===== src/rtl/exibe_pkg.sv =====
// Shared definitions for the sequence playback stage: FSM state
// encoding, default timing constants and width helpers.
package exibe_pkg;

   // Playback FSM states; the encodings are fixed so other blocks of
   // the game can decode them if they ever need to.
   typedef enum logic [1:0] {
      OCIOSO  = 2'd0,
      ACESO   = 2'd1,
      APAGADO = 2'd2,
      FIM     = 2'd3
   } estado_t;

   // Default lit / blank durations, in clock cycles.
   localparam int T_ON_PADRAO  = 500;
   localparam int T_OFF_PADRAO = 250;

   // Larger of two integers, used to size the shared timer.
   function automatic int max_int(input int a, input int b);
      return (a > b) ? a : b;
   endfunction

   // Bits needed to count 0..m-1; never less than one bit so that
   // m=1 still yields a legal vector.
   function automatic int largura_timer(input int m);
      return (m > 1) ? $clog2(m) : 1;
   endfunction

endpackage


===== src/rtl/exibe_sequencia_if.sv =====
// Signal bundle between the playback stage and its surroundings:
// game FSM control, sequence memory read port and LED/mux outputs.
interface exibe_sequencia_if #(
   parameter int N_ADDR = 4,
   parameter int W_DATA = 4
);

   logic              iniciar;
   logic [N_ADDR-1:0] limite;
   logic [W_DATA-1:0] dado_mem;
   logic [N_ADDR-1:0] endereco;
   logic [W_DATA-1:0] leds;
   logic              sel_mux;
   logic              ocupado;
   logic              pronto;

   // Game side: requests playback, supplies memory data, watches status.
   modport master (
      output iniciar, limite, dado_mem,
      input  endereco, leds, sel_mux, ocupado, pronto
   );

   // Playback stage side.
   modport slave (
      input  iniciar, limite, dado_mem,
      output endereco, leds, sel_mux, ocupado, pronto
   );

endinterface


===== src/rtl/contador_m.sv =====
// Parameterised modulo-M counter with synchronous clear. Q runs
// 0..M-1 while conta is high and wraps to 0; fim flags Q==M-1.
module contador_m
   import exibe_pkg::*;
#(
   parameter int M = 4
) (
   input  logic                         clock,
   input  logic                         reset,
   input  logic                         zera,
   input  logic                         conta,
   output logic [largura_timer(M)-1:0]  Q,
   output logic                         fim
);

   localparam int W = largura_timer(M);

   assign fim = (Q == W'(M - 1));

   // Count register: reset and zera clear, conta advances with wrap.
   always_ff @(posedge clock) begin
      // NOTE: state is updated with <= so every register samples the
      // pre-edge values, independent of statement order.
      if (!reset || zera) begin
         Q <= '0;
      end else if (conta) begin
         Q <= fim ? '0 : Q + 1'b1;
      end
   end

endmodule


===== src/rtl/exibe_sequencia.sv =====
// Sequence playback stage for the Memory Challenge game. On a start
// request it shows memory entries 0..limite on the LEDs, each lit for
// T_ON cycles followed by a T_OFF-cycle blank, owns the LED mux while
// doing so, and pulses pronto for one cycle when it is done.
module exibe_sequencia
   import exibe_pkg::*;
#(
   parameter int N_ADDR = 4,
   parameter int W_DATA = 4,
   parameter int T_ON   = T_ON_PADRAO,
   parameter int T_OFF  = T_OFF_PADRAO
) (
   input  logic              clock,
   input  logic              reset,
   exibe_sequencia_if.slave  bus
);

   // One timer serves both phases; it is sized for the longer one and
   // each phase compares against its own terminal value.
   localparam int T_MAX = max_int(T_ON, T_OFF);
   localparam int TW    = largura_timer(T_MAX);

   estado_t           estado;
   estado_t           prox;
   logic [N_ADDR-1:0] endereco;
   logic [N_ADDR-1:0] limite_reg;
   logic [TW-1:0]     timer;
   logic              timer_fim;
   logic              zera;
   logic              conta;
   logic              fim_aceso;
   logic              fim_apagado;
   logic              ultimo;

   // Terminal-count detection per phase. When a phase is the longer
   // one, the counter's own wrap flag marks its last cycle.
   assign fim_aceso   = (T_ON  == T_MAX) ? timer_fim : (timer == TW'(T_ON  - 1));
   assign fim_apagado = (T_OFF == T_MAX) ? timer_fim : (timer == TW'(T_OFF - 1));

   // The address is compared before any increment, so the last entry
   // of a full-size sequence never wraps back to 0.
   assign ultimo = (endereco == limite_reg);

   // Timer runs only while an entry is lit or blanked, and restarts at
   // 0 at every phase boundary and whenever playback is not active.
   assign conta = (estado == ACESO) || (estado == APAGADO);
   assign zera  = (estado == OCIOSO) || (estado == FIM) ||
                  ((estado == ACESO)   && fim_aceso) ||
                  ((estado == APAGADO) && fim_apagado);

   contador_m #(
      .M (T_MAX)
   ) u_timer (
      .clock (clock),
      .reset (reset),
      .zera  (zera),
      .conta (conta),
      .Q     (timer),
      .fim   (timer_fim)
   );

   // State register with synchronous active-low reset.
   always_ff @(posedge clock) begin
      if (!reset) begin
         estado <= OCIOSO;
      end else begin
         estado <= prox;
      end
   end

   // Next-state logic; start requests are honoured only when idle.
   always_comb begin
      // NOTE: prox gets a default before the case so every path assigns
      // it and no latch is inferred.
      prox = estado;
      unique case (estado)
         OCIOSO:  if (bus.iniciar) prox = ACESO;
         ACESO:   if (fim_aceso)   prox = APAGADO;
         APAGADO: if (fim_apagado) prox = ultimo ? FIM : ACESO;
         FIM:     prox = OCIOSO;
         default: prox = OCIOSO;
      endcase
   end

   // Address and round-limit registers: loaded on start, address steps
   // at the end of each blank that is not the last one, then holds.
   always_ff @(posedge clock) begin
      if (!reset) begin
         endereco   <= '0;
         limite_reg <= '0;
      end else if ((estado == OCIOSO) && bus.iniciar) begin
         endereco   <= '0;
         limite_reg <= bus.limite;
      end else if ((estado == APAGADO) && fim_apagado && !ultimo) begin
         endereco   <= endereco + 1'b1;
      end
   end

   assign bus.endereco = endereco;

   // Moore outputs decoded from the current state only.
   always_comb begin
      bus.leds    = '0;
      bus.sel_mux = 1'b0;
      bus.ocupado = 1'b0;
      bus.pronto  = 1'b0;
      unique case (estado)
         OCIOSO: ;
         ACESO: begin
            bus.leds    = bus.dado_mem;
            bus.sel_mux = 1'b1;
            bus.ocupado = 1'b1;
         end
         APAGADO: begin
            bus.sel_mux = 1'b1;
            bus.ocupado = 1'b1;
         end
         FIM: begin
            bus.ocupado = 1'b1;
            bus.pronto  = 1'b1;
         end
         default: ;
      endcase
   end

endmodule


===== src/flat_wrapper.sv =====
// flat-port wrapper written by rule: the top's interface ports become plain ports
module exibe_sequencia_flat import exibe_pkg::*;
#(
   parameter int N_ADDR = 4,
   parameter int W_DATA = 4,
   parameter int T_ON   = T_ON_PADRAO,
   parameter int T_OFF  = T_OFF_PADRAO
)
  (clock, reset, bus_iniciar, bus_limite, bus_dado_mem, bus_endereco, bus_leds, bus_sel_mux, bus_ocupado, bus_pronto);
  exibe_sequencia_if #(.N_ADDR(N_ADDR), .W_DATA(W_DATA)) bus_i ();
  input  logic clock;
  input  logic reset;
  input wire logic [$bits(bus_i.iniciar)-1:0] bus_iniciar;
  input wire logic [$bits(bus_i.limite)-1:0] bus_limite;
  input wire logic [$bits(bus_i.dado_mem)-1:0] bus_dado_mem;
  output wire logic [$bits(bus_i.endereco)-1:0] bus_endereco;
  output wire logic [$bits(bus_i.leds)-1:0] bus_leds;
  output wire logic [$bits(bus_i.sel_mux)-1:0] bus_sel_mux;
  output wire logic [$bits(bus_i.ocupado)-1:0] bus_ocupado;
  output wire logic [$bits(bus_i.pronto)-1:0] bus_pronto;
  assign bus_i.iniciar = bus_iniciar;
  assign bus_i.limite = bus_limite;
  assign bus_i.dado_mem = bus_dado_mem;
  assign bus_endereco = bus_i.endereco;
  assign bus_leds = bus_i.leds;
  assign bus_sel_mux = bus_i.sel_mux;
  assign bus_ocupado = bus_i.ocupado;
  assign bus_pronto = bus_i.pronto;
  exibe_sequencia #(.N_ADDR(N_ADDR), .W_DATA(W_DATA), .T_ON(T_ON), .T_OFF(T_OFF)) u_core (.clock(clock), .reset(reset), .bus(bus_i));
endmodule

===== config.mk =====
export PLATFORM = asap7
export DESIGN_NAME = exibe_sequencia_flat
export DESIGN_NICKNAME = d
export VERILOG_FILES = /design/src/rtl/exibe_pkg.sv /design/src/rtl/exibe_sequencia_if.sv /design/src/rtl/contador_m.sv /design/src/rtl/exibe_sequencia.sv /design/src/flat_wrapper.sv
export SDC_FILE = /design/constraint.sdc
export NUM_CORES = 1
export LEC_CHECK = 0
export BUFFER_PORTS_ARGS = -buffer_cell BUFx2_ASAP7_75t_R
export CORE_UTILIZATION = 40
export CORNER = BC
export CTS_BUF_LIST = BUFx4_ASAP7_75t_R BUFx8_ASAP7_75t_R
export CTS_CLUSTER_SIZE = 20
export DETAILED_ROUTE_END_ITERATION = 7
export PLACE_DENSITY_LB_ADDON = 0.3
export SLEW_MARGIN = 20
export SYNTH_ARGS = -nofsm -noshare
export SYNTH_HDL_FRONTEND = slang
export SYNTH_SLANG_ARGS = --single-unit

===== constraint.sdc =====
# times in ps, capacitances in fF
create_clock -name clock -period 179 [get_ports clock]
set_input_delay 0 -clock clock [delete_from_list [all_inputs] [get_ports clock]]
set_output_delay 0 -clock clock [all_outputs]
set_load 10 [all_outputs]

===== asap7_excerpts/config.mk =====
# Some lines of asap7/config.mk
# The design's config.mk overrides what is set with ?=.
export DONT_USE_CELLS          = *x1p*_ASAP7* *xp*_ASAP7*
export DONT_USE_CELLS          += SDF* ICG*
export PLACE_DENSITY ?= 0.60
export MIN_ROUTING_LAYER       ?= M2
export MIN_CLK_ROUTING_LAYER   ?= M4
export MAX_ROUTING_LAYER       ?= M7

===== asap7_excerpts/tech.lef =====
# Some lines of asap7/lef/asap7_tech_1x_201209.lef
LAYER M1
  TYPE ROUTING ;
  DIRECTION VERTICAL ;
  PITCH 0.036 ;
  WIDTH 0.018 ;
END M1
LAYER M2
  TYPE ROUTING ;
  DIRECTION HORIZONTAL ;
  WIDTH 0.018 ;
  PITCH 0.045 0.036 ;
END M2
LAYER M3
  TYPE ROUTING ;
  DIRECTION VERTICAL ;
  PITCH 0.036 ;
  WIDTH 0.018 ;
END M3
LAYER M4
  TYPE ROUTING ;
  DIRECTION HORIZONTAL ;
  PITCH 0.048 ;
  WIDTH 0.024 ;
END M4
LAYER M5
  TYPE ROUTING ;
  DIRECTION VERTICAL ;
  PITCH 0.048 ;
  WIDTH 0.024 ;
END M5
LAYER M6
  TYPE ROUTING ;
  DIRECTION HORIZONTAL ;
  PITCH 0.064 ;
  WIDTH 0.032 ;
END M6
LAYER M7
  TYPE ROUTING ;
  DIRECTION VERTICAL ;
  PITCH 0.064 ;
  WIDTH 0.032 ;
  TYPE ROUTING ;
  DIRECTION VERTICAL ;
END M7
# Some lines of asap7/lef/asap7sc7p5t_28_R_1x_220121a.lef
SITE asap7sc7p5t
  CLASS CORE ;
  SIZE 0.054 BY 0.270 ;
END asap7sc7p5t

===== asap7_excerpts/setRC.tcl =====
# Some lines of asap7/setRC.tcl
# kohm/um and fF/um, for estimates until the routed wires are extracted.
set_layer_rc -layer M2 -resistance 4.62311E-02 -capacitance 1.84542E-01
set_layer_rc -layer M3 -resistance 3.63251E-02 -capacitance 1.53955E-01
set_layer_rc -layer M4 -resistance 2.03083E-02 -capacitance 1.89434E-01
set_layer_rc -layer M5 -resistance 1.93005E-02 -capacitance 1.71593E-01
set_layer_rc -layer M6 -resistance 1.18619E-02 -capacitance 1.76146E-01
set_layer_rc -layer M7 -resistance 1.25311E-02 -capacitance 1.47030E-01
set_wire_rc -signal -resistance 3.23151E-02 -capacitance 1.73323E-01
set_wire_rc -clock -resistance 5.13971E-02 -capacitance 1.44549E-01

===== asap7_excerpts/cells.lib =====
/* Excerpt of the cell library that the flow read, with its values unchanged. It holds, for a
   selection of cell families, the type with the most instances after synthesis of the first run. It
   also covers part of the worst setup path after layout of the first run. Some of that path's arcs
   have their delay table, in full. Units and nominal conditions, the same in each file, are given
   once. Other cells, attributes and tables are omitted. */
/* asap7/lib/NLDM/asap7sc7p5t_INVBUF_RVT_FF_nldm_220122.lib.gz */
library (asap7sc7p5t_INVBUF_RVT_FF_nldm_211120) {
  delay_model : table_lookup;
  capacitive_load_unit (1,ff);
  leakage_power_unit : "1pW";
  time_unit : "1ps";
  voltage_unit : "1V";
  input_threshold_pct_fall : 50;
  input_threshold_pct_rise : 50;
  nom_temperature : 0;
  nom_voltage : 0.77;
  output_threshold_pct_fall : 50;
  output_threshold_pct_rise : 50;
  slew_lower_threshold_pct_fall : 10;
  slew_lower_threshold_pct_rise : 10;
  slew_upper_threshold_pct_fall : 90;
  slew_upper_threshold_pct_rise : 90;
  operating_conditions (PVT_0P77V_0C) {
    process : 1;
    temperature : 0;
    voltage : 0.77;
  }
  lu_table_template (delay_template_7x7_x1) {
    variable_1 : input_net_transition;
    variable_2 : total_output_net_capacitance;
  }
  cell (INVx1_ASAP7_75t_R) {
    area : 0.04374;
    leakage_power () {
      value : 32.6162;
    }
    pin (Y) {
      direction : output;
      function : "!A";
      timing () {
        related_pin : "A";
        timing_sense : negative_unate;
        timing_type : combinational;
        cell_fall (delay_template_7x7_x1) {
          index_1 ("5, 10, 20, 40, 80, 160, 320");
          index_2 ("0.72, 1.44, 2.88, 5.76, 11.52, 23.04, 46.08");
          values ( \
            "4.69356, 6.37879, 9.72935, 16.3992, 29.7051, 56.2699, 109.458", \
            "5.91043, 7.93671, 11.3697, 17.9746, 31.2557, 57.8164, 110.967", \
            "7.4414, 10.1602, 14.3589, 21.2492, 34.4354, 61.0358, 114.182", \
            "9.35102, 13.0167, 18.6943, 27.2499, 40.9069, 67.4718, 120.526", \
            "11.6061, 16.525, 24.021, 35.6269, 53.035, 80.1167, 133.667", \
            "14.0438, 20.6049, 30.6629, 45.8437, 69.4384, 104.651, 159.314", \
            "15.9662, 24.7547, 38.2493, 58.9832, 90.5531, 137.12, 207.424" \
          );
        }
      }
    }
    pin (A) {
      direction : input;
      capacitance : 0.683716;
      rise_capacitance : 0.683678;
      fall_capacitance : 0.683716;
    }
  }
}
/* asap7/lib/NLDM/asap7sc7p5t_SIMPLE_RVT_FF_nldm_211120.lib.gz */
library (asap7sc7p5t_SIMPLE_RVT_FF_nldm_250407) {
  lu_table_template (delay_template_7x7) {
    variable_1 : input_net_transition;
    variable_2 : total_output_net_capacitance;
  }
  cell (AND3x1_ASAP7_75t_R) {
    area : 0.08748;
    cell_leakage_power : 64.4823;
    leakage_power () {
      value : 64.4823;
    }
    pin (Y) {
      direction : output;
      function : "(A * B * C)";
    }
    pin (A) {
      direction : input;
      capacitance : 0.653322;
      rise_capacitance : 0.652422;
      fall_capacitance : 0.653322;
    }
    pin (B) {
      direction : input;
      capacitance : 0.612447;
      rise_capacitance : 0.612447;
      fall_capacitance : 0.601276;
    }
    pin (C) {
      direction : input;
      capacitance : 0.645417;
      rise_capacitance : 0.645417;
      fall_capacitance : 0.633478;
    }
  }
  cell (OR4x2_ASAP7_75t_R) {
    area : 0.11664;
    pin (Y) {
      direction : output;
      function : "(A) + (B) + (C) + (D)";
      timing () {
        related_pin : "A";
        timing_sense : positive_unate;
        timing_type : combinational;
        cell_fall (delay_template_7x7) {
          index_1 ("5, 10, 20, 40, 80, 160, 320");
          index_2 ("1.44, 2.88, 5.76, 11.52, 23.04, 46.08, 92.16");
          values ( \
            "27.9119, 31.1941, 36.4404, 45.0127, 59.8455, 87.334, 141.021", \
            "28.9466, 32.2239, 37.4677, 46.0599, 60.8753, 88.3536, 142.063", \
            "31.5545, 34.8224, 40.0703, 48.6542, 63.4762, 90.974, 144.673", \
            "37.1811, 40.4556, 45.665, 54.2559, 69.1126, 96.5948, 150.291", \
            "45.9979, 49.3401, 54.6352, 63.3856, 78.4362, 106.023, 159.702", \
            "59.3138, 62.7514, 68.1628, 76.8966, 91.9542, 119.732, 173.719", \
            "79.8434, 83.5457, 89.3752, 98.5096, 113.679, 141.357, 195.274" \
          );
        }
      }
    }
    pin (A) {
      direction : input;
      capacitance : 0.656953;
      rise_capacitance : 0.656953;
      fall_capacitance : 0.655805;
    }
    pin (B) {
      direction : input;
      capacitance : 0.61397;
      rise_capacitance : 0.602273;
      fall_capacitance : 0.61397;
    }
    pin (C) {
      direction : input;
      capacitance : 0.611683;
      rise_capacitance : 0.599487;
      fall_capacitance : 0.611683;
    }
    pin (D) {
      direction : input;
      capacitance : 0.629715;
      rise_capacitance : 0.616013;
      fall_capacitance : 0.629715;
    }
  }
}
/* asap7/lib/NLDM/asap7sc7p5t_SEQ_RVT_FF_nldm_220123.lib */
library (asap7sc7p5t_SEQ_RVT_FF_nldm_220123) {
  lu_table_template (delay_template_7x7) {
    variable_1 : input_net_transition;
    variable_2 : total_output_net_capacitance;
  }
  cell (DFFHQNx1_ASAP7_75t_R) {
    area : 0.2916;
    leakage_power () {
      value : 150.698;
    }
    pin (QN) {
      direction : output;
      function : "IQN";
      timing () {
        related_pin : "CLK";
        timing_sense : non_unate;
        timing_type : rising_edge;
        cell_rise (delay_template_7x7) {
          index_1 ("5, 10, 20, 40, 80, 160, 320");
          index_2 ("0.72, 1.44, 2.88, 5.76, 11.52, 23.04, 46.08");
          values ( \
            "33.7549, 37.0862, 42.5329, 51.6495, 67.6078, 98.0141, 158.312", \
            "35.3278, 38.6193, 44.0722, 53.2093, 69.1807, 99.5755, 159.863", \
            "37.8917, 41.225, 46.6707, 55.7888, 71.7458, 102.15, 162.447", \
            "41.5975, 44.9369, 50.3807, 59.4977, 75.4545, 105.863, 166.15", \
            "46.4214, 49.7606, 55.2055, 64.3239, 80.2705, 110.691, 170.977", \
            "52.6827, 56.0193, 61.4665, 70.5944, 86.5556, 116.977, 177.287", \
            "60.1412, 63.481, 68.9239, 78.0464, 94.0076, 124.42, 184.711" \
          );
        }
      }
    }
    pin (CLK) {
      direction : input;
      capacitance : 0.52201;
      rise_capacitance : 0.517449;
      fall_capacitance : 0.52201;
    }
    pin (D) {
      direction : input;
      capacitance : 0.62135;
      rise_capacitance : 0.62135;
      fall_capacitance : 0.619256;
    }
    ff (IQN,IQNN) {
      clocked_on : "CLK";
      next_state : "!D";
    }
  }
}

== Word-level counts from Yosys, hierarchy flattened ==
Cells that the tools add are included.
Word-level totals
  ROM bits: 0
  memories kept: 0
  input port bits: 11
  bits in latches: 0
  memory bits (writable): 0
  register bits after elaboration: 19
Cells by class
  divide/modulo/power cells: 0
  add/sub/neg operators: 2
  equal/unequal tests: 9
  multiply operators: 0
  bitwise operators: 1
  shifts and indexed selects: 0
  reduce and logical (&&, ||, !) cells: 16
  multiplexer cells: 10
  order comparisons: 0
Operators by type and width (number)
  adder 9 x 1 -> 9 bit (second input constant): 1
  == test 9 x 8 -> 1 bit (second input constant): 1
  == test 9 bit (second input constant): 1
  2-to-1 mux 9 bit: 1
  2-to-1 mux 2 bit: 4
  case mux 2 bit (4 select lines): 1
  logical OR 1 bit: 5
  adder 4 x 1 -> 4 bit (second input constant): 1
  == test 2 bit (second input constant): 2
  == test 4 bit: 1
  logical AND 1 bit: 4
  2-to-1 mux 4 bit: 1
  != test 2 x 1 -> 1 bit (second input constant): 2
  OR reduction 2 bit: 2
  2-to-1 mux 1 bit: 3
  AND reduction 3 bit: 1
  OR reduction 3 bit: 1
  == test 2 x 1 -> 1 bit (second input constant): 1
  logical NOT 1 bit: 2
  logical NOT 2 bit: 1
  != test 2 bit (second input constant): 1
  inverter 1 bit: 1

== Longest topological paths before layout ==
Gate-level depths: netlist of the first run.
  word-level depth: 5
  gate-level depth with buffers: 6

== By module ==
From an unflattened synthesis of the first run, not the netlist that was laid out.
Second synthesis, totals
  cells, all modules: 140
  area, all modules: 17.161 um2
Modules (own cells, without submodules)
  exibe_sequencia: instances 1, area an instance 10.818 um2, cells each 87
  contador_m: instances 1, area an instance 6.342 um2, cells each 53

== Least setup slack after synthesis of the first run ==
OpenSTA, ideal clock, no wires.
  kind: register to register
  start point: reg u_core.u_timer.Q[0]
  end point: reg u_core.u_timer.Q[7]
  data required time: 164.1 ps
  path slack: -14.8 ps
  data arrival time: 178.9 ps
  period minus slack after synthesis: 193.8 ps
  stages on the path, launching flop included: 7
  cells stage by stage: DFFHQNx1 -> BUFx6f -> OR4x1 -> OR4x2 -> OR2x2 -> XOR2x2 -> AND2x4
On the way
  longest elaborated chain between the ends: 5
  elaborated cells between the ends (all ways): 9
  those cells by class: add/sub: 1; eq/ne: 2; mux: 1; reduce/logical: 5
Ends and longest elaborated chain
  start: declaration: line contador_m.sv:12  | output logic [largura_timer(M)-1:0] Q,
  start signal: assignment: line contador_m.sv:27  | Q <= fim ? '0 : Q + 1'b1;
  branches (longest 5 deep; another with adder 9 x 1 -> 9 bit)
Several ways; the timed one is not identified.
A chain may end at the register's enable or synchronous reset.

== Worst setup path in the final report of the first run ==
  start point: reg u_core.u_timer.Q[1]
  end point: reg u_core.endereco[1] (netlist: u_core.bus.endereco[1])
On the way
  longest elaborated chain between the ends: 3
Ends and longest elaborated chain
  == test 9 x 8 -> 1 bit: line exibe_sequencia.sv:38  | assign fim_apagado = (T_OFF == T_MAX) ? timer_fim : (timer == TW'(T_OFF - 1));
  logical AND 1 bit (2 in a row): line exibe_sequencia.sv:94  | end else if ((estado == APAGADO) && fim_apagado && !ultimo) begin
  end signal: assignment: line exibe_sequencia.sv:95  | endereco <= endereco + 1'b1;
  end: declaration: line exibe_sequencia.sv:25  | logic [N_ADDR-1:0] endereco;
Every way passes these cells.

== The excerpt's cells in the synthesized netlist of the first run ==
Cells by type
  DFFHQNx1: number 19, area of all instances 5.540 um2
  INVx1: number 12, area of all instances 0.525 um2
  AND3x1: number 11, area of all instances 0.962 um2
  OR4x2: number 3, area of all instances 0.350 um2
  types not in the excerpt (22): number 66, area of all instances 7.523 um2
  all cells: number 111, area of all instances 14.901 um2

== Cell delays on the worst setup path of the routed design of the first run ==
Extracted parasitics: loads include the wires, and delays are computed at the effective capacitance, not at the whole load.
Start of the path
  kind: register to register
  launch clock arrival: 38.3 ps
Arcs
  DFFHQNx1: timing arc CLK -> QN, transitions rise -> rise, input wire delay 0.0 ps, input slew 15.9 ps, fanout 4, load capacitance 3.35 fF, arc delay 47.0 ps, arrival at the output 85.3 ps
  INVx1: timing arc A -> Y, transitions rise -> fall, input wire delay 0.2 ps, input slew 29.1 ps, fanout 2, load capacitance 1.38 fF, arc delay 11.2 ps, arrival at the output 96.7 ps
  OR4x2: timing arc A -> Y, transitions fall -> fall, input wire delay 0.1 ps, input slew 13.7 ps, fanout 3, load capacitance 2.46 fF, arc delay 32.1 ps, arrival at the output 128.9 ps
  OR5x1: timing arc D -> Y, transitions fall -> fall, input wire delay 0.4 ps, input slew 15.1 ps, fanout 4, load capacitance 3.85 fF, arc delay 43.7 ps, arrival at the output 173.0 ps
  XNOR2x2: timing arc A -> Y, transitions fall -> rise, input wire delay 0.5 ps, input slew 28.7 ps, fanout 1, load capacitance 0.76 fF, arc delay 24.1 ps, arrival at the output 197.6 ps
  AND3x1: timing arc C -> Y, transitions rise -> rise, input wire delay 0.1 ps, input slew 7.1 ps, fanout 1, load capacitance 0.71 fF, arc delay 17.4 ps, arrival at the output 215.0 ps
End of the path
  data arrival time: 215.1 ps
  data required time: 210.9 ps
  path slack: -4.2 ps

==> results of run 1 <==
[stage by stage]
step / instance area (um^2) / worst slack [ps]
after global routing: 21.6 / -8.26
after detailed placement: 19.1 / -14.9
final: 21.6 / -4.21
after CTS: 21.3 / -3.99
after floorplan: 15.0 / -11.7
after global placement: 19.1 / -12.3
[kinds of logic (layout without fill, tap and decap cells)]
group           Yosys count  in the layout  synth area share, %
simple gates             48             48                 31.2
flops                    19             19                 37.2
buf+inv                  17             84                 7.05
compound gates           16             16                 12.5
xor+xnor                 11             11                 12.0
[power groups by stage]
stage	combinational (mW)	clock [mW]	sequential (mW)
2_1_floorplan	0.0535	0	0.174
3_3_place_gp	0.0721	0	0.174
3_5_place_dp	0.0727	0	0.174
4_1_cts	0.0815	0.105	0.168
5_1_grt	0.0868	0.110	0.168
6_report	0.0835	0.105	0.168
[synthesized netlist by cell type]
library cell and number:
XNOR2x1 2, AOI21x1 1, OR4x2 3, BUFx2 2, BUFx6f 1, OA211x2 7
BUFx4f 2, AND2x4 2, INVx1 12, OAI21x1 4, OA21x2 2, NOR2x1 1
OR4x1 2, XOR2x2 2, OR5x1 4, AND2x2 2, AND4x1 4, OR3x4 1
OA22x2 1, OR2x2 3, AND3x1 11, OR3x1 5, NAND2x1 10, XNOR2x2 7
AO32x1 1, DFFHQNx1 19
[cell type report]
type	instances	area, um^2	share of cell area, %
multi-input combinational	75	8.33	38.6
sequential	19	5.55	25.8
timing repair buffer	68	5.47	25.4
tap	44	1.28	5.95
inverter	12	0.525	2.43
clock buffer	4	0.408	1.89
[worst register-to-register path, stage by stage, from the launching register on]
cell      delay [ps]
DFFHQNx1          47
INVx1             11
OR4x2             32
OR5x1             44
XNOR2x2           25
AND3x1            17
[layout by cell type (no fill, tap or decap), drive strengths merged]
cell type,Yosys,routed
OA22,1,1
OAI21,4,4
OR5,4,4
NAND2,10,10
OR2,3,3
AOI21,1,1
NOR2,1,1
AND4,4,4
DFFHQN,19,19
OR3,6,6
AND3,11,11
OA211,7,7
BUF,5,72
XOR2,2,2
OA21,2,2
AND2,4,4
OR4,5,5
AO32,1,1
INV,12,12
XNOR2,9,9
[routing by layer]
metal  track usage, %  vias up
M1                  -      520
M6                  0        0
M2               12.6      650
M5               1.90        0
M7                  0        -
M3               11.5       64
M4               2.00       13
[worst paths after layout]
kind / from / to
worst max-delay path: u_core.u_timer.Q[1] / u_core.bus.endereco[1]
worst min register to register: u_core.u_timer.Q[4] / u_core.u_timer.Q[4]
worst max register to register: u_core.u_timer.Q[1] / u_core.bus.endereco[1]
worst min-delay path: reset / u_core.estado[1]
[repair_timing]
action | 4_1_cts | 5_1_grt
hold endpoints to repair | 10 | 0
gates resized for setup | 1 | 2
endpoints found under the setup margin | 6 | 14
pin swaps | 7 | 8
setup buffers | 8 | 3
hold buffers | 14 | 0
==> summary.md, run 1 <==
| Metric | Value |
|---|---|
| FP Rows | `22` |
| Initial Utilization | `41.5%` |
| Worst-Margin Slew | `42.6 ps` |
| Dpl hpwl | `212 um` |
| Overall routing resource usage | `5.76%` |
| CTS tree | `done` |
| Nets@finish | `190` |
| DP Cell Count | `193` |
| FMAX | `5.46 GHz` |
| H-Tree Depth | `1` |
| Clock-pin slew on the worst setup and hold paths | `16 ps` |
| Leading area contributor after synthesis | `DFFHQNx1` |
| Clk network pwr share | `29.4%` |
| WL M2 | `122 um` |
| P_sw | `0.0952 mW` |
| Pin count of the biggest net entering global routing | `15` |
| Max VDD drop | `3.87 mV` |
| Hold_ws | `6.59 ps` |
| Die H | `8.10 um` |
| Total routed wirelength | `302 um` |
| # Max-Cap Violations | `0` |
| DRC viols | `0` |
| Final Util | `60.0%` |
| Initial DRT Pass Iterations | `2` |
| Critical path launch point type | `flop` |
| Setup WS post-layout | `-4.21 ps` |
| Root buffer cell | `BUFx4` |
| Share of Yosys cell area claimed by the top area cell type | `37.2%` |
| Post-Syn Instances | `111` |
| Routed vias/inst | `5.62` |
| CP top delay family | `simple AND/OR/NAND/NOR gates` |
| Highest metal used | `M5` |
| DIE AREA | `65.7 um^2` |
| Slew HR | `86.7%` |
| Critical Path Fanout Max | `4` |
| CP Capture Type | `flop` |
| Cell breakdown of the critical path | `INVx1 > OR4x2 > OR5x1 > XNOR2x2 > AND3x1` |
| Sequential Power Share | `47.2%` |
| Skew final | `1.30 ps` |
| Post-route ant nets | `0` |
| Worst Path Required | `211 ps` |
| Synth unique cells | `26` |
| Layout cell share with drive strength beyond 1 | `58.4%` |
| Die width | `8.10 um` |
| Slowest CP cell | `DFFHQNx1` |
| Power Dens Cells | `16500 mW/mm^2` |
| Fin Setup TNS | `-4.92 ps` |
| Mapped Area | `14.9 um^2` |
| Vias in the first global route | `1220` |
| Final Wtd Congestion | `0.474` |
| Worst Path Arrival | `215 ps` |
| Congestion Overflow GR | `0` |
| Reg2Reg Setup Slack | `-4 ps` |
| Sequential area share after synthesis | `37.2%` |
| Failing checks | `negative setup slack` |
| R2R depth | `5` |
| Largest cells by area after synthesis | `DFFHQNx1, XNOR2x2, AND3x1` |
| M3 routed WL | `148 um` |
| WL M4 | `22 um` |
| Pleak | `16.0 nW` |
| Clock Path Buffers | `2` |
| Outcome | `finished with violations` |
| CTS Buf Count | `3` |
| Final Max Tran Viols | `0` |
| Worst-skew pair later-pin latency | `38 ps` |
| Final Instance Count excl. Fillers | `222` |
| Unrepaired setup endpoints after global routing | `yes` |
| Post-synthesis net count | `122` |
| Num ports | `22` |
| Buf+Inv Stages, Crit Path | `1` |
| Core area | `35.9 um^2` |
| Synth Warn # | `1` |
| Critical path type | `reg2reg` |
| Clk sink count | `19` |
| Final min period | `183 ps` |
| Area growth syn-to-layout | `44.7%` |
| Post-Syn Area per Cell | `0.134 um^2` |
| PnR Total Power | `0.356 mW` |
| Max reg flops | `9` |
| Port Buffers | `21` |
| First-pass GRT wire length | `494 um` |
| Fin. Hold Viols | `0` |
| Fin crit share | `102%` |
| Hold Path Depth | `3` |
| Sw Share | `26.7%` |
| Int Power | `0.261 mW` |
| Hold/Removal Path Class | `in2reg` |
| Routed wire length per instance | `1.36 um` |
| Total number of vias | `1247` |
| DR iter-0 viols | `30` |
| Fillers | `189` |
| ANT cells | `0` |
| Cell count along the critical path | `5` |
| Synthesized flop and latch total | `19` |
| Final setup viols | `2` |
| Max incr delay on CP | `47 ps` |
| Combinational share of power | `23.4%` |
No activity file was read; power rests on OpenSTA's default activity.
==> run 2, diff against run 1 <==
--- a/config.mk
+++ b/config.mk
@@ -9,9 +9,7 @@
 export CORE_UTILIZATION = 40
 export CORNER = BC
 export CTS_BUF_LIST = BUFx4_ASAP7_75t_R BUFx8_ASAP7_75t_R
-export CTS_CLUSTER_SIZE = 20
 export DETAILED_ROUTE_END_ITERATION = 7
-export PLACE_DENSITY_LB_ADDON = 0.3
 export SLEW_MARGIN = 20
 export SYNTH_ARGS = -nofsm -noshare
 export SYNTH_HDL_FRONTEND = slang
==> constraint.sdc (replaced) <==
# times in ps, capacitances in fF
create_clock -name clock -period 160 [get_ports clock]
set_input_delay 0 -clock clock [delete_from_list [all_inputs] [get_ports clock]]
set_output_delay 0 -clock clock [all_outputs]
set_load 10 [all_outputs]
==> run 2 against run 1 <==
  * The run still ends with negative setup slack unresolved
  * Setup slack lost 19 ps
  * Final cell count grew 3.2%
  * Die area is the same
  * First-iteration DRC count shrank 70%
  * Core utilization grew 4.5 points
  * Critical path depth shrank 1
  * Non-clock buffer count grew 7
  * Via count grew 0.64%
  * Hold slack lost 3.5 ps
  * Maximum frequency shrank 0.18%
  * Global-route usage grew 0.30 points
  * Critical endpoint unchanged
==> summary.md, run 2 (synthesis gave the netlist of run 1 again) <==
| Metric | Value |
|---|---|
| Area growth syn-to-layout | `55.6%` |
| Clock-pin slew on the worst setup and hold paths | `17 ps` |
| Final Wtd Congestion | `0.485` |
| Vias in the first global route | `1258` |
| Fin Setup TNS | `-179 ps` |
| Layout cell share with drive strength beyond 1 | `61.6%` |
| ANT cells | `0` |
| Max VDD drop | `5.02 mV` |
| P_sw | `0.111 mW` |
| Post-route ant nets | `0` |
| Skew final | `2.11 ps` |
| Worst Path Required | `192 ps` |
| DIE AREA | `65.7 um^2` |
| Setup WS pre-CTS | `-34.2 ps` |
| Unrepaired setup endpoints after global routing | `yes` |
| Dpl hpwl | `207 um` |
| Max reg flops | `9` |
| Core area | `35.9 um^2` |
| Root buffer cell | `BUFx4` |
| Final min period | `184 ps` |
| Clk network pwr share | `28.2%` |
| Critical path launch point type | `flop` |
| Most common cell after layout, fill and taps aside | `BUFx3` |
| Sequential Power Share | `45.3%` |
| Overall routing resource usage | `6.06%` |
| CTS Buf Count | `3` |
| Reg2Reg Setup Slack | `-24 ps` |
| Final Max Tran Viols | `0` |
| Total routed wirelength | `309 um` |
| Clk sink count | `19` |
| Power Dens Cells | `17900 mW/mm^2` |
| Failing checks | `negative setup slack` |
| Worst-Margin Slew | `35.0 ps` |
| Fin crit share | `115%` |
| CTS tree | `done` |
| Slew HR | `89.1%` |
| Initial DRT Pass Iterations | `2` |
| Total number of vias | `1255` |
| CP Capture Type | `flop` |
| Critical path type | `reg2reg` |
| First-pass GRT wire length | `520 um` |
| Fin. Hold Viols | `0` |
| H-Tree Depth | `1` |
| DP Cell Count | `191` |
| Final setup viols | `16` |
| Int Power | `0.305 mW` |
| Die H | `8.10 um` |
| Die width | `8.10 um` |
| Port Buffers | `21` |
| Design area | `23.2 um^2` |
| Placed instance area | `19.2 um^2` |
| Worst-skew pair later-pin latency | `39 ps` |
| Final Instance Count excl. Fillers | `229` |
| Worst Path Arrival | `215 ps` |
| Routed vias/inst | `5.48` |
| Combinational share of power | `26.5%` |
| Most frequent cells in the layout | `BUFx3, BUFx2, DFFHQNx1` |
| Pin count of the biggest net entering global routing | `11` |
| Outcome | `finished with violations` |
| Pleak | `18.7 nW` |
| PnR Total Power | `0.416 mW` |
| Routed wire length per instance | `1.35 um` |
| Initial Utilization | `41.5%` |
| Sw Share | `26.7%` |
| Setup WS post-layout | `-23.5 ps` |
| DRC viols | `0` |
| Final Util | `64.5%` |
| DR iter-0 viols | `9` |
| FP Rows | `22` |
| Congestion Overflow GR | `0` |
| Hold/Removal Path Class | `in2reg` |
| FMAX | `5.45 GHz` |
| Clock Path Buffers | `2` |
| Nets@finish | `197` |
| # Max-Cap Violations | `0` |
| Hold_ws | `3.14 ps` |
| Num ports | `22` |
| Critical Path Fanout Max | `5` |
-- run 2: cell count changes in the layout (fill, tap and decap cells not counted) --
cell	before	now
BUFx6f	0	13
BUFx2	33	25
BUFx3	35	37
NAND2x1	10	8
NAND2x2	0	2
INVx1	12	11
INVx2	0	1
-- run 2: final timing paths --
kind | from | end | depth (start not counted)
min | bus_limite[3] | u_core.limite_reg[3] | 4
max reg2reg | u_core.u_timer.Q[4] | u_core.bus.endereco[1] | 4
min reg2reg | u_core.u_timer.Q[4] | u_core.u_timer.Q[4] | 2
max | u_core.u_timer.Q[4] | u_core.bus.endereco[1] | 4
-- run 2: final cells by class --
| cell class | count | area (um^2) |
|---|---|---|
| clock buffer | 4 | 0.408 |
| fill | 169 | 12.7 |
| timing repair buffer | 75 | 6.95 |
| tap | 44 | 1.28 |
| multi-input combinational | 75 | 8.44 |
| sequential | 19 | 5.55 |
| inverter | 12 | 0.539 |
-- run 2: power by group through the flow --
stage,combinational (mW),sequential (mW),clock (mW)
detailed placement,0.0808,0.195,0
global route,0.114,0.188,0.123
CTS,0.0981,0.188,0.118
finish,0.110,0.188,0.117
global placement,0.0805,0.195,0
floorplan,0.0600,0.194,0
-- run 2: worst max-delay path, cell delays in order (launching register included) --
cell	delay (ps)
DFFHQNx1	47
OR5x1	43
OR5x1	45
XNOR2x2	24
AND3x1	17
-- run 2: per-layer routing --
metal  global-route usage (%)  wire [um]  up-vias
M5                       2.82         12        0
M4                       1.06         18       12
M7                          0          0        -
M1                          -          -      533
M6                          0          0        0
M2                       12.8        122      655
M3                       12.7        156       55
-- run 2: repair_timing --
item | in CTS | in global routing
resized for setup | 14 | 10
pin swaps | 20 | 12
endpoints found under the setup margin | 20 | 24
hold buffers | 10 | 0
hold endpoints to repair | 10 | 0
setup buffers | 17 | 7
==> run 3, diff against run 2 <==
--- a/config.mk
+++ b/config.mk
@@ -6,10 +6,11 @@
 export NUM_CORES = 1
 export LEC_CHECK = 0
 export BUFFER_PORTS_ARGS = -buffer_cell BUFx2_ASAP7_75t_R
-export CORE_UTILIZATION = 40
+export CORE_UTILIZATION = 43
 export CORNER = BC
 export CTS_BUF_LIST = BUFx4_ASAP7_75t_R BUFx8_ASAP7_75t_R
 export DETAILED_ROUTE_END_ITERATION = 7
+export PLACE_DENSITY = 0.68
 export SLEW_MARGIN = 20
 export SYNTH_ARGS = -nofsm -noshare
 export SYNTH_HDL_FRONTEND = slang
==> run 3 against run 2 <==
  * The run still ends with negative setup slack unresolved
  * Power is 0.79% lower
  * Register-to-register slack improved by 3 ps
  * Setup slack better by 2.7 ps
  * Hold slack better by 0.41 ps
  * Critical endpoint unchanged
==> summary.md, run 3 (synthesis gave the netlist of run 1 again) <==
| Metric | Value |
|---|---|
| Outcome | `finished with violations` |
| Failing checks | `negative setup slack` |
| Hold_ws | `3.55 ps` |
| Max VDD drop | `10.8 mV` |
| DR iter-0 viols | `26` |
| DIE AREA | `62.2 um^2` |
| Reg2Reg Setup Slack | `-21 ps` |
| Nets@finish | `196` |
| Die width | `7.89 um` |
| Int Power | `0.298 mW` |
| Final setup viols | `16` |
| # Max-Cap Violations | `0` |
| FMAX | `5.53 GHz` |
| Max reg flops | `9` |
| R2R depth | `5` |
| Post-route ant nets | `0` |
| Dpl hpwl | `216 um` |
| Cell breakdown of the critical path | `INVx1 > OR5x1 > OR5x1 > XNOR2x2 > AND3x1` |
| Vias in the first global route | `1181` |
| Core area | `33.1 um^2` |
| FP Rows | `21` |
| Combinational share of power | `28.6%` |
| Critical Path Fanout Max | `5` |
| WL M4 | `21 um` |
| Port Buffers | `21` |
| Pleak | `17.4 nW` |
| Clock-pin slew on the worst setup and hold paths | `17 ps` |
| Total number of vias | `1275` |
| Fillers | `164` |
| CTS Buf Count | `3` |
| Final Max Tran Viols | `0` |
| Worst-skew pair later-pin latency | `39 ps` |
| Worst-Margin Slew | `35.0 ps` |
| Clk network pwr share | `25.8%` |
| Routed wire length per instance | `1.42 um` |
| Sw Share | `27.8%` |
| Initial Utilization | `45.1%` |
| Area growth syn-to-layout | `52.5%` |
| ANT cells | `0` |
| Initial DRT Pass Iterations | `2` |
| CP dominant cell by count | `OR5x1` |
| Skew final | `2.33 ps` |
| Critical path type | `reg2reg` |
| WL M2 | `124 um` |
| Final Wtd Congestion | `0.480` |
| Worst Path Required | `192 ps` |
| Hold/Removal Path Class | `in2reg` |
| Worst Path Arrival | `213 ps` |
| CTS tree | `done` |
| Num ports | `22` |
| DRC viols | `0` |
| Final min period | `181 ps` |
| M3 routed WL | `159 um` |
| Total routed wirelength | `321 um` |
| Worst R2R Start | `u_core.u_timer.Q[2]` |
| Pin count of the biggest net entering global routing | `12` |
| Max incr delay on CP | `43 ps` |
| Overall routing resource usage | `6.54%` |
| Clk sink count | `19` |
| CP Capture Type | `flop` |
| Routed vias/inst | `5.64` |
| Most frequent cells in the layout | `BUFx3, BUFx2, DFFHQNx1` |
| Setup WS post-layout | `-20.8 ps` |
| FF-to-FF End | `u_core.bus.endereco[1]` |
| Critical path launch point type | `flop` |
| Hold Path Depth | `4` |
| Power Dens Cells | `18100 mW/mm^2` |
| Fin crit share | `113%` |
| Clock Path Buffers | `2` |
| Sequential Power Share | `45.6%` |
| Slowest CP cell | `DFFHQNx1` |
| Hold Path Sink | `u_core.limite_reg[0]` |
| Die H | `7.89 um` |
| Layout cell share with drive strength beyond 1 | `61.4%` |
| Most common cell after layout, fill and taps aside | `BUFx3` |
| H-Tree Depth | `1` |
| Unrepaired setup endpoints after global routing | `yes` |
| Root buffer cell | `BUFx4` |
| Final Util | `68.7%` |
| First-pass GRT wire length | `502 um` |
| P_sw | `0.114 mW` |
| Fin. Hold Viols | `0` |
| Worst Hold Launch | `bus_limite[0]` |
| Slew HR | `89.1%` |
| Congestion Overflow GR | `0` |
==> run 3: changes by cell type in the layout (fill, tap and decap cells not counted) <==
cell / previous run / this run
NAND2x1: 8 / 9
BUFx3: 37 / 40
BUFx4: 4 / 3
BUFx2: 25 / 26
BUFx6f: 13 / 8
OR2x6: 0 / 1
OR2x2: 3 / 2
NAND2x2: 2 / 1
INVx2: 1 / 3
INVx1: 11 / 10
==> run 3: worst max-delay path: cells and delay by family, from the launching register on <==
kind	cells	cell delay, ps
and+or+nand+nor	3	95
DFF	1	43
xor gates and xnor gates	1	25
buffers and inverters	1	11
==> run 3: worst max path at each step <==
stage	start	end
detailed placement	u_core.u_timer.Q[3]	u_core.u_timer.Q[7]
floorplan	u_core.u_timer.Q[0]	u_core.u_timer.Q[7]
global placement	u_core.u_timer.Q[2]	u_core.bus.endereco[1]
CTS	u_core.u_timer.Q[2]	u_core.bus.endereco[1]
finish	u_core.u_timer.Q[2]	u_core.bus.endereco[1]
global route	u_core.u_timer.Q[2]	u_core.bus.endereco[1]
==> run 3: metal layers <==
layer  up-vias  GRT usage, %  part of all wire, %
M7           -             0                    0
M6           0             0                    0
M5           0          3.96                  4.7
M4          13          1.32                  6.5
M3          61          13.1                   50
M2         670          13.7                   39
M1         531             -                    -
==> run 3: power by group through the flow <==
| stage | sequential [mW] | clock [mW] | combinational, mW |
|---|---|---|---|
| 6_report | 0.188 | 0.106 | 0.118 |
| 5_1_grt | 0.188 | 0.114 | 0.121 |
| 3_3_place_gp | 0.195 | 0 | 0.0851 |
| 2_1_floorplan | 0.194 | 0 | 0.0600 |
| 3_5_place_dp | 0.195 | 0 | 0.0859 |
| 4_1_cts | 0.188 | 0.108 | 0.106 |
==> run 3: what timing repair did <==
action                     CTS  global route
setup endpoints to repair   22            25
cloned                       0             0
gates resized for setup     12             9
pin swaps                   14             9
hold endpoints to repair    10             0
setup buffers               12             8
hold buffers                10             0
==> run 3: metrics by stage <==
step / instance area [um^2] / setup WS (ps) / total power, mW / TNS [ps] / std cells
3_3_place_gp: 19.4 / -30.8 / 0.280 / -284 / 193
5_1_grt: 22.7 / -27.0 / 0.424 / -300 / 226
6_report: 22.7 / -20.8 / 0.412 / -219 / 226
2_1_floorplan: 15.0 / -30.7 / 0.254 / -339 / 111
3_5_place_dp: 19.4 / -33.2 / 0.281 / -306 / 193
4_1_cts: 21.8 / -24.9 / 0.402 / -184 / 219
==> run 3: final cells by class <==
| class | count | area (um^2) | area share [%] |
|---|---|---|---|
| Multi-Input combinational cell | 75 | 8.47 | 37.3 |
| Timing Repair Buffer | 74 | 6.56 | 28.9 |
| Sequential cell | 19 | 5.55 | 24.4 |
| Tap cell | 42 | 1.22 | 5.39 |
| Inverter | 12 | 0.554 | 2.44 |
| Clock buffer | 3 | 0.306 | 1.35 |
| Clock inverter | 1 | 0.0583 | 0.257 |
